**src/rtl/add_sub_acc_pipe.sv**
```systemverilog
// Add/subtract/accumulate unit with saturation, status flags and a registered output stage.
// Latency: 1 cycle from transfer-in to out_valid_o.
// Backpressure: in_ready_o drops while a result is held and out_ready_i is low; outputs then hold.
//
// Ports:
//   clk, rst            clock, asynchronous active-high reset
//   in_valid_i/in_ready_o  input handshake; a_i, b_i, op_i, signed_i, sat_i, clr_i qualified by it
//                       (clr_i also acts on its own, without a transfer)
//   out_valid_o/out_ready_i output handshake; result_o plus carry/ovf/zero/neg/sat flags
//   acc_o               current accumulator value
module add_sub_acc_pipe #(
  parameter int WIDTH = 8
) (
  input  logic             clk,
  input  logic             rst,
  input  logic             in_valid_i,
  output logic             in_ready_o,
  input  logic [WIDTH-1:0] a_i,
  input  logic [WIDTH-1:0] b_i,
  input  logic [1:0]       op_i,
  input  logic             signed_i,
  input  logic             sat_i,
  input  logic             clr_i,
  output logic             out_valid_o,
  input  logic             out_ready_i,
  output logic [WIDTH-1:0] result_o,
  output logic             carry_o,
  output logic             ovf_o,
  output logic             zero_o,
  output logic             neg_o,
  output logic             sat_o,
  output logic [WIDTH-1:0] acc_o
);

  localparam int MSB = WIDTH - 1;
  localparam logic [WIDTH-1:0] SMAX = {1'b0, {(WIDTH-1){1'b1}}};
  localparam logic [WIDTH-1:0] SMIN = {1'b1, {(WIDTH-1){1'b0}}};

  logic             out_valid_q;
  logic [WIDTH-1:0] result_q, acc_q;
  logic             carry_q, ovf_q, zero_q, neg_q, sat_q;

  logic             xfer_in, is_acc, is_sub;
  logic [WIDTH-1:0] x_op, y_op;
  logic [WIDTH:0]   raw;
  logic [WIDTH-1:0] result_d, acc_d;
  logic             carry_d, ovf_d, sat_d;

  assign in_ready_o = !out_valid_q || out_ready_i;
  assign xfer_in    = in_valid_i && in_ready_o;
  assign is_acc     = op_i[1];
  assign is_sub     = op_i[0];

  // Accumulate ops use acc as X; a same-cycle clear makes that X zero.
  always_comb begin
    x_op = a_i;
    y_op = b_i;
    if (is_acc) begin
      x_op = clr_i ? '0 : acc_q;
      y_op = a_i;
    end
  end

  // Zero-extended so raw[WIDTH] is the unsigned carry (add) or borrow (sub).
  assign raw     = is_sub ? ({1'b0, x_op} - {1'b0, y_op})
                          : ({1'b0, x_op} + {1'b0, y_op});
  assign carry_d = raw[WIDTH];
  assign ovf_d   = (is_sub ? (x_op[MSB] != y_op[MSB]) : (x_op[MSB] == y_op[MSB]))
                   && (raw[MSB] != x_op[MSB]);

  always_comb begin
    result_d = raw[MSB:0];
    sat_d    = 1'b0;
    if (sat_i) begin
      if (signed_i) begin
        // Overflow always moves away from X's sign, so X picks the clamp rail.
        if (ovf_d) begin
          sat_d    = 1'b1;
          result_d = x_op[MSB] ? SMIN : SMAX;
        end
      end else if (carry_d) begin
        sat_d    = 1'b1;
        result_d = is_sub ? '0 : '1;
      end
    end
  end

  // An accumulate transfer wins over a plain clear; its X was already zeroed by clr_i.
  always_comb begin
    acc_d = acc_q;
    if (xfer_in && is_acc) begin
      acc_d = result_d;
    end else if (clr_i) begin
      acc_d = '0;
    end
  end

  always_ff @(posedge clk or posedge rst) begin
    if (rst) begin
      out_valid_q <= 1'b0;
      result_q    <= '0;
      carry_q     <= 1'b0;
      ovf_q       <= 1'b0;
      zero_q      <= 1'b0;
      neg_q       <= 1'b0;
      sat_q       <= 1'b0;
      acc_q       <= '0;
    end else begin
      acc_q <= acc_d;
      if (xfer_in) begin
        out_valid_q <= 1'b1;
        result_q    <= result_d;
        carry_q     <= carry_d;
        ovf_q       <= ovf_d;
        zero_q      <= (result_d == '0);
        neg_q       <= result_d[MSB];
        sat_q       <= sat_d;
      end else if (out_ready_i) begin
        out_valid_q <= 1'b0;
      end
    end
  end

  assign out_valid_o = out_valid_q;
  assign result_o    = result_q;
  assign carry_o     = carry_q;
  assign ovf_o       = ovf_q;
  assign zero_o      = zero_q;
  assign neg_o       = neg_q;
  assign sat_o       = sat_q;
  assign acc_o       = acc_q;

endmodule

```
**config.mk**
```make
export PLATFORM = asap7
export DESIGN_NAME = add_sub_acc_pipe
export DESIGN_NICKNAME = d
export VERILOG_FILES = /design/src/rtl/add_sub_acc_pipe.sv
export SDC_FILE = /design/constraint.sdc
export NUM_CORES = 1
export LEC_CHECK = 0
export BUFFER_PORTS_ARGS = -buffer_cell BUFx2_ASAP7_75t_R
export CELL_PAD_IN_SITES_DETAIL_PLACEMENT = 1
export CELL_PAD_IN_SITES_GLOBAL_PLACEMENT = 2
export CORE_MARGIN = 1.2
export CORE_UTILIZATION = 39
export CORNER = WC
export DETAILED_ROUTE_END_ITERATION = 8
export MAX_ROUTING_LAYER = M5
export PLACE_DENSITY = 0.95
export REMOVE_ABC_BUFFERS = 1
export SYNTH_ARGS = -nofsm -noshare
export SYNTH_HDL_FRONTEND = slang
export SYNTH_SLANG_ARGS = --single-unit
```
**constraint.sdc**
```tcl
# times in ps, capacitances in fF
create_clock -name clk -period 1730 [get_ports clk]
set_input_delay 86.5 -clock clk [delete_from_list [all_inputs] [get_ports clk]]
set_output_delay 86.5 -clock clk [all_outputs]
set_load 2 [all_outputs]
```
# Yosys cells after proc, flatten, opt, wreduce, memory -nomap -nowiden
# Index checks and enable logic that the tools add are counted.
# word_totals
out_inout_bits	23
reg_bits	22
# op_classes
n_reduce_logical	7
eq_ne	3
addsub	2
muxes	18
# ops
op	n
$mux W8	10
$add A8 B8 Y9	1
$mux W9	1
$sub A8 B8 Y9	1
$logic_not A8 Y1	1
$mux W1	7
$logic_and A1 B1 Y1	3
$ne A1 B1 Y1	2
$reduce_bool A2 Y1	1
$eq A1 B1 Y1	1
$logic_not A1 Y1	1
$logic_or A1 B1 Y1	1

# Logic depth before layout (Yosys ltp)
# Gate-level depths: netlist of run 1.
# depth
depth_word	10
ltp_mapped	16

# Worst setup path before layout of run 1
# Ideal clock, no wire load.
# synth_path
kind	input to register
start	in op_i[0]
end	reg zero_q, in the netlist zero_o
t_arrival_ps	860.8
path_stages	16
slack_ps	858.2
required_ps	1719.0
n_path_buf	1
path_cell_list	BUFx2 > INVx2 > AND2x2 > XNOR2x2 > OA21x2 > FAx1 > FAx1 > AND2x2 > AO32x1 > MAJx2 > AOI211x1 > NOR3x1 > OR3x1 > OA211x2 > OA211x2 > AO31x2
# synth_via
elab_chain_cells	7
elab_cells_between_ends	10
classes_between	1 x eq/ne; 7 x mux; 2 x reduce/logical
# synth_lines
item	line	rtl
from (decl)	20	input logic [1:0] op_i,
$mux W9	65	assign raw = is_sub ? ({1'b0, x_op} - {1'b0, y_op})
$ne A1 B1 Y1	69	&& (raw[MSB] != x_op[MSB]);
$logic_and A1 B1 Y1	69	
$mux W8	77	if (ovf_d) begin
$mux W8	75	if (signed_i) begin
$mux W8 (*)	74	if (sat_i) begin
$logic_not A8 Y1 (*)	115	zero_q <= (result_d == '0);
to (signal assigned)	115	
to (decl)	41	logic carry_q, ovf_q, zero_q, neg_q, sat_q;
# Every way passes the cells marked *; elsewhere a longest branch is shown, timed or not.
# A chain may end at the register's enable or synchronous reset.

# Final worst setup path of run 1
# layout_path
start	in op_i[1]
end	reg zero_q, in the netlist zero_o
# layout_via
elab_chain_cells	9
elab_cells_between_ends	16
classes_between	2 x add/sub; 3 x eq/ne; 9 x mux; 2 x reduce/logical
# layout_lines
item	line	rtl
$mux W8	58	if (is_acc) begin
$add A8 B8 Y9 / $sub A8 B8 Y9 (equally long branches)	66, 65	
$mux W9	65	
$ne A1 B1 Y1	69	
$logic_and A1 B1 Y1	69	
$mux W8	77	
$mux W8	75	
$mux W8 (*)	74	
$logic_not A8 Y1 (*)	115	
# Marked as above.

==> results.json, run 1 <==
{
  "dieArea_um2": 140,
  "cp-start-kind": "primary input",
  "ys_ff_latch": 21,
  "post_dp_cell_area_um2": 40.3,
  "rows": 34,
  "crit_type": "primary input to flip-flop",
  "wl_um": 773,
  "final-hold-violation-count": 0,
  "tightest_slew_ps": 146,
  "ys.flop_type": "DFFASRHQNx1",
  "cp.arrival_ps": 962,
  "min_period_ps": 892,
  "synth-async-reset-ratio_pct": 100,
  "timing.final.crit_share_pct": 51.6,
  "overflow": 0,
  "drive_gt1_share_pct": 41.2,
  "grt_start_max_net_pins": 25,
  "cp_max_fo": 24,
  "synth_cells": 297,
  "core_um2": 86.3,
  "slew_violations": 0,
  "grt_pass1_vias": 2752,
  "cp-end-kind": "flip-flop",
  "wl_per_cell_um": 1.81,
  "max_slew_margin_pct": 54.3,
  "cts_max_level": 1,
  "fin_ws_ps": 838,
  "fin_util_pct": 47.2,
  "cts_buffer_depth": 2,
  "yosysWarnings": 1,
  "maxCapViolations": 0,
  "port_buffers": 47,
  "totalNegativeSetupSlack_ps": 0,
  "drc_errors": 0,
  "drt_first_pass_iters": 2,
  "cts-root-buf": "BUFx2",
  "dieWidth_um": 11.8,
  "path_clk_slew_ps": 54,
  "start_util_pct": 40.3,
  "clock_sinks": 21,
  "io_pins": 48,
  "place_inst": 423,
  "wl_m3_um": 388,
  "layout.cells.non_filler": 427,
  "max_freq_mhz": 1120,
  "power.density_nw_per_um2": 1250,
  "cts_buffers": 3,
  "cts_setup_buffers": 0,
  "diodes": 0,
  "postRouteAntennaNets": 0,
  "hpwl_um": 668,
  "hp-class": "primary input to flip-flop",
  "yosysUniqueCellTypes": 38,
  "finalNetCount": 387,
  "postLayoutCellArea_um2": 40.7,
  "cts_tree": "done",
  "via_count": 2723,
  "skew_ps": 7.56,
  "status": "complete, no violations",
  "cellLeakagePower_nw": 404,
  "ir_drop_v": 0.000435,
  "setup_violations": 0,
  "grtUsageTotal_pct": 8.88,
  "fillerInstances": 658,
  "seq_area_um2": 7.96,
  "ctsHoldBuffers": 0,
  "finalPower_mw": 0.0509,
  "hold_slack_ps": 54.9,
  "syn-mean-instance-area_um2": 0.117,
  "syn2layout_area_growth_pct": 17.0,
  "synth_area_um2": 34.8,
  "clock_latency_ps": 70,
  "cts_resized": 0,
  "routed_via_density": 6.38,
  "ys_seq_area_share_pct": 22.9,
  "grt_pass1_wl_um": 1270,
  "fp.dieH_um": 11.8,
  "drt-m2-wl_um": 321,
  "dr_wl_m4_um": 46,
  "highest_layer": "M5",
  "crit_required_ps": 1799,
  "place.gp.congestion": 0.633,
  "pre_cts_ws_ps": 754,
  "multi_input_area_um2": 24.0,
  "drtIter0Drc": 80,
  "grt_setup_unrepaired": "no"
}
-- layer usage --
layer / vias to the layer above / track usage [%]
M5: 0 / 1.08
M6: 0 / -
M2: 1494 / 15.7
M7: - / -
M3: 101 / 14.9
M1: 1114 / -
M4: 14 / 1.13
-- cell usage in the layout, fill, tap and decap left out, types with 3 or more instances in the layout --
| master | n |
|---|---|
| AND2x2 | 31 |
| AND3x1 | 10 |
| AO21x1 | 32 |
| AO32x1 | 3 |
| AOI21x1 | 7 |
| BUFx2 | 51 |
| DFFASRHQNx1 | 21 |
| INVx1 | 41 |
| NAND2x1 | 11 |
| NOR2x1 | 13 |
| OA211x2 | 9 |
| OA21x2 | 20 |
| OAI21x1 | 12 |
| OR2x2 | 7 |
| OR3x1 | 19 |
| OR4x1 | 4 |
| TIEHIx1 | 21 |
| XNOR2x2 | 14 |
| XOR2x2 | 3 |
-- worst max-delay path, stage by stage --
cell and delay, ps:
BUFx2 72, INVx2 90, OR3x1 62, OA21x2 32
FAx1 64, FAx1 64, AND2x2 50, AO32x1 46
MAJx2 47, AOI211x1 74, NOR3x1 46, OR3x1 69
OA211x2 71, OA211x2 52, AO31x2 31
-- worst paths after layout --
check                      slack, ps        start     endpoint  depth (start not counted)
max                              838      op_i[1]       zero_o                         15
min                               55   in_valid_i  out_valid_o                          3
max reg2reg                      899     acc_o[0]       zero_o                         13
min reg2reg                      105  result_o[2]  result_o[2]                          2
max in group asynchronous       1622          rst        sat_o                          3
min in group asynchronous         60          rst     acc_o[4]                          3
-- cells by family (layout without fill, tap and decap cells) --
kind of cell | Yosys count | in the layout | synth area share, %
AND/OR/NAND/NOR | 103 | 103 | 27.2
AO/OA/AOI/OAI | 96 | 96 | 31.0
buffers and inverters | 53 | 95 | 8.01
flip-flops | 21 | 21 | 22.9
XOR/XNOR | 19 | 19 | 8.85
adder cells (fa/ha/maj) | 4 | 4 | 1.93
other | 1 | 21 | 0.126
-- synthesized netlist by cell type (3+ instances only) --
master	number	area share (%)
OR3x1	19	4.8
XOR2x2	3	1.4
NOR2x1	13	3.3
OA21x2	20	5.9
DFFASRHQNx1	21	23
INVx1	41	5.2
NAND2x1	11	2.8
OR2x2	7	1.8
OAI21x1	12	4.0
AO21x1	32	8.1
BUFx2	8	1.7
OA211x2	9	3.0
OR4x1	4	1.2
AND3x1	10	2.5
AND2x2	31	7.8
XNOR2x2	14	6.5
AOI21x1	7	2.3
AO32x1	3	1.0
-- report_power, final --
group          switching, mW  internal (mW)  total [mW]
registers            0.00103         0.0119      0.0130
clock network        0.00338        0.00330     0.00668
logic                 0.0157         0.0152      0.0312
total                 0.0201         0.0304      0.0509
-- state kept, by name, indices dropped and copies added, names as in the netlist --
| name | cells |
|---|---|
| carry_o | 1 |
| zero_o | 1 |
| result_o | 8 |
| sat_o | 1 |
| out_valid_o | 1 |
| ovf_o | 1 |
| acc_o | 8 |
-- layout make-up --
class                           instances  area share [%]
Sequential cell                        21            19.6
Tap cell                               68            4.87
Timing Repair Buffer                   48            8.60
Inverter                               43            4.70
Tie cell                               21            2.26
Multi-Input combinational cell        222            59.0
Clock buffer                            4            1.04
No activity file was read; power rests on OpenSTA's default activity.
==> run 2: changes to the inputs <==
CORE_UTILIZATION = 32   (was 39)
PLACE_DENSITY = 0.87   (was 0.95)
clock period = 753 ps   (was 1730 ps; I/O delays follow)
==> results.json, run 2 (synthesized netlist as in run 1, its figures left out) <==
{
  "place.gp.congestion": 0.576,
  "core_um2": 106,
  "power.density_nw_per_um2": 2810,
  "drive_gt1_share_pct": 45.4,
  "setup_violations": 0,
  "skew_ps": 7.42,
  "cts_buffer_depth": 2,
  "syn2layout_area_growth_pct": 23.6,
  "start_util_pct": 32.7,
  "cp-startpoint": "acc_o[0]",
  "slew_violations": 0,
  "cts-root-buf": "BUFx2",
  "crit_type": "flip-flop to flip-flop",
  "layout_commonest_cell": "BUFx2",
  "grt_pass1_wl_um": 1300,
  "grtUsageTotal_pct": 7.65,
  "tightest_slew_ps": 138,
  "wl_per_cell_um": 1.73,
  "dieArea_um2": 164,
  "final_cell_mix": "72 x BUFx2, 41 x INVx1, 32 x AO21x1",
  "finalPower_mw": 0.121,
  "fin_util_pct": 40.4,
  "status": "complete, no violations",
  "dieWidth_um": 12.8,
  "overflow": 0,
  "drc_errors": 0,
  "min_period_ps": 744,
  "finalNetCount": 411,
  "ir_drop_v": 0.00128,
  "rows": 38,
  "cp.arrival_ps": 814,
  "worstSetupEndpoint": "zero_o",
  "final-hold-violation-count": 0,
  "routed_via_density": 6.12,
  "fp.dieH_um": 12.8,
  "max_slew_margin_pct": 56.9,
  "maxCapViolations": 0,
  "drtIter0Drc": 40,
  "grt_setup_unrepaired": "yes",
  "grt_start_max_net_pins": 22,
  "cp_max_fo": 7,
  "fillerInstances": 722,
  "port_buffers": 47,
  "clock_sinks": 21,
  "diodes": 0,
  "via_count": 2808,
  "path_clk_slew_ps": 58,
  "r2r-end": "zero_o",
  "r2r_cells": 14,
  "hp-class": "primary input to flip-flop",
  "cts_max_level": 1,
  "clock_latency_ps": 70,
  "wl_um": 792,
  "cp-end-kind": "flip-flop",
  "regToRegStartpoint": "acc_o[0]",
  "io_pins": 48,
  "cts_buffers": 3,
  "cp-start-kind": "flip-flop",
  "drt_first_pass_iters": 2,
  "postRouteAntennaNets": 0,
  "hpwl_um": 682,
  "crit_required_ps": 822,
  "timing.final.crit_share_pct": 98.8,
  "rrSetupSlack_ps": 9,
  "max_freq_mhz": 1340,
  "cellLeakagePower_nw": 438,
  "grt_pass1_vias": 2768,
  "cts_tree": "done",
  "hold_start": "out_ready_i"
}
[run 2: cell count changes in the layout (fill, tap and decap cells not counted), sizes merged]
| cell | before | now |
|---|---|---|
| BUF | 52 | 76 |
[run 2: how the worst min path moves through the flow]
stage	to	slack, ps	cells past startpoint
global route	out_valid_o	5	3
finish	out_valid_o	7	3
global placement	out_valid_o	87	3
detailed placement	out_valid_o	89	3
CTS	out_valid_o	6	3
floorplan	out_valid_o	41	2
[run 2: power breakdown]
group | internal, mW | leakage (nW) | switching [mW] | total (mW)
Sequential | 0.0274 | 47.6 | 0.00216 | 0.0296
Combinational | 0.0381 | 383 | 0.0370 | 0.0754
Clock | 0.00758 | 7.07 | 0.00793 | 0.0155
Total | 0.0731 | 438 | 0.0470 | 0.121
[run 2: per-layer routing]
metal  track usage, %  wire length (um)
M2               14.1               352
M3               12.1               383
M4               1.02                41
M5               1.05                15
M6                  -                 0
M7                  -                 0
[run 2: per-stage QoR]
stage	setup TNS (ps)	instance area (um2)	std cells	setup WS, ps	hold WS, ps
2_1_floorplan	-90.0	34.8	307	-27.2	40.6
3_3_place_gp	-18.3	42.0	451	-9.26	87.4
3_5_place_dp	-54.7	42.0	451	-17.6	88.8
4_1_cts	0	42.7	458	0.197	6.00
5_1_grt	-83.4	43.0	459	-19.7	4.76
6_report	0	43.0	459	8.94	7.10
[run 2: cell type report]
cell class / count / area [um2] / share of cell area, %
well taps: 76 / 2.22 / 5.16
multi-input cells: 222 / 24.2 / 56.3
flip-flops and latches: 21 / 7.96 / 18.5
inverters: 43 / 1.91 / 4.45
tie cells: 21 / 0.919 / 2.14
clock buffers: 4 / 0.423 / 0.984
repair buffers: 72 / 5.35 / 12.5
[run 2: repair_timing]
item / 4_1_cts / 5_1_grt
endpoints found under the setup margin: 1 / 14
setup buffers: 2 / 1
pin swaps: 12 / 4
hold buffers: 1 / 0
endpoints found under the hold margin: 1 / 0
gates resized for setup: 0 / 3
[run 2: critical path, cell delays in order (launching register included)]
cell and delay (ps):
DFFASRHQNx1 110, OA211x2 58, AO21x1 41, FAx1 50
FAx1 54, AND2x2 44, AO32x1 44, MAJx2 43
AOI211x1 28, BUFx6f 39, NOR3x2 18, OR3x2 68
OA211x2 64, OA211x2 52, AO31x2 30
==> run 3: changes to the inputs <==
CORE_UTILIZATION = 36   (was 32)
PLACE_DENSITY = 0.92   (was 0.87)
clock period = 810 ps   (was 753 ps; I/O delays follow)
==> results.json, run 3 (synthesized netlist as in run 1, its figures left out) <==
{
  "cp_max_fo": 6,
  "hold_start": "in_valid_i",
  "core_um2": 92.4,
  "cts_buffer_depth": 2,
  "regToRegStartpoint": "acc_o[0]",
  "final-hold-violation-count": 0,
  "fin_ws_ps": 29.1,
  "cp.arrival_ps": 824,
  "hold_depth": 3,
  "cts-root-buf": "BUFx2",
  "grt_setup_unrepaired": "no",
  "start_util_pct": 37.6,
  "grtUsageTotal_pct": 8.29,
  "ir_drop_v": 0.000936,
  "rrSetupSlack_ps": 29,
  "worst_hold_path.endpoint": "out_valid_o",
  "clock_latency_ps": 69,
  "grt_start_max_net_pins": 22,
  "slew_violations": 0,
  "grt_pass1_vias": 2700,
  "layout.cells.non_filler": 438,
  "timing.final.crit_share_pct": 96.4,
  "tightest_slew_ps": 281,
  "wl_um": 775,
  "pre_cts_ws_ps": 2.41,
  "fillerInstances": 662,
  "r2r_cells": 13,
  "ctsHoldBuffers": 0,
  "grt_pass1_wl_um": 1290,
  "drt_first_pass_iters": 3,
  "port_buffers": 47,
  "drive_gt1_share_pct": 42.7,
  "finalPower_mw": 0.106,
  "cp-start-kind": "flip-flop",
  "crit_type": "flip-flop to flip-flop",
  "crit_required_ps": 853,
  "final_cell_mix": "61 x BUFx2, 41 x INVx1, 32 x AO21x1",
  "diodes": 0,
  "multi_input_area_um2": 24.0,
  "power.density_nw_per_um2": 2560,
  "via_count": 2739,
  "syn2layout_area_growth_pct": 18.7,
  "rows": 35,
  "maxCapViolations": 0,
  "finalNetCount": 396,
  "skew_ps": 6.68,
  "dieArea_um2": 150,
  "cellLeakagePower_nw": 410,
  "place_inst": 433,
  "drtIter0Drc": 63,
  "totalNegativeSetupSlack_ps": 0,
  "status": "complete, no violations",
  "min_period_ps": 781,
  "setup_violations": 0,
  "dieWidth_um": 12.2,
  "drc_errors": 0,
  "io_pins": 48,
  "layout_commonest_cell": "BUFx2",
  "max_freq_mhz": 1280,
  "cp-end-kind": "flip-flop",
  "r2r-end": "zero_o",
  "overflow": 0,
  "postRouteAntennaNets": 0,
  "cts_tree": "done",
  "cts_buffers": 3,
  "postLayoutCellArea_um2": 41.3,
  "path_clk_slew_ps": 55,
  "wl_per_cell_um": 1.77,
  "hp-class": "primary input to flip-flop",
  "routed_via_density": 6.25,
  "seq_area_um2": 7.96,
  "post_dp_cell_area_um2": 40.9,
  "place.gp.congestion": 0.641,
  "fp.dieH_um": 12.2,
  "max_slew_margin_pct": 12.3,
  "hpwl_um": 669,
  "cts_max_level": 1,
  "clock_sinks": 21
}
[run 3: power breakdown]
group | total (mW) | internal, mW | switching, mW
clock | 0.0110 | 0.00392 | 0.00709
combinational | 0.0671 | 0.0331 | 0.0336
sequential | 0.0276 | 0.0255 | 0.00208
total | 0.106 | 0.0625 | 0.0428
[run 3: critical path, cell delays in order, from the launching register on]
cell and delay, ps:
DFFASRHQNx1 107, OA211x2 55, AO21x1 40, FAx1 62
FAx1 55, AND2x2 47, AO32x1 46, MAJx2 47
AOI211x1 56, OA211x2 63, OR3x1 44, AO21x1 52
OA211x2 49, AO31x2 31
[run 3: routing by layer]
layer	vias to the layer above	routed length [um]	global-route usage, %
M1	1131	-	-
M4	16	37	1.25
M2	1491	351	15.6
M7	-	0	-
M5	0	15	1.01
M6	0	0	-
M3	101	371	12.9
[run 3: worst max path at each step]
stage	endpoint	from	depth (start not counted)	slack (ps)
floorplan	zero_o	acc_o[0]	13	30
global placement	zero_o	op_i[0]	16	13
detailed placement	acc_o[0]	op_i[0]	16	2
CTS	zero_o	acc_o[1]	13	24
global route	result_o[0]	acc_o[1]	13	7
finish	zero_o	acc_o[0]	13	29
[run 3: layout make-up]
class	count	area share, %
multi-input combinational	222	58.1
sequential	21	19.3
timing repair buffer	57	10.1
tap	70	4.95
inverter	43	4.63
tie	21	2.23
clock buffer	4	0.707
[run 3: metrics by stage]
| stage | utilization, % | hold slack (ps) |
|---|---|---|
| 2_1_floorplan | - | 43.4 |
| 6_report | 44.7 | 7.15 |
| 5_1_grt | 44.7 | 6.18 |
| 3_5_place_dp | 44.3 | 91.6 |
| 4_1_cts | 44.6 | 5.67 |
| 3_3_place_gp | 44.3 | 90.3 |
[run 3: timing repair]
item,4_1_cts,5_1_grt
setup buffers,0,1
gates resized for setup,0,0
endpoints found under the setup margin,0,1
endpoints found under the hold margin,0,0
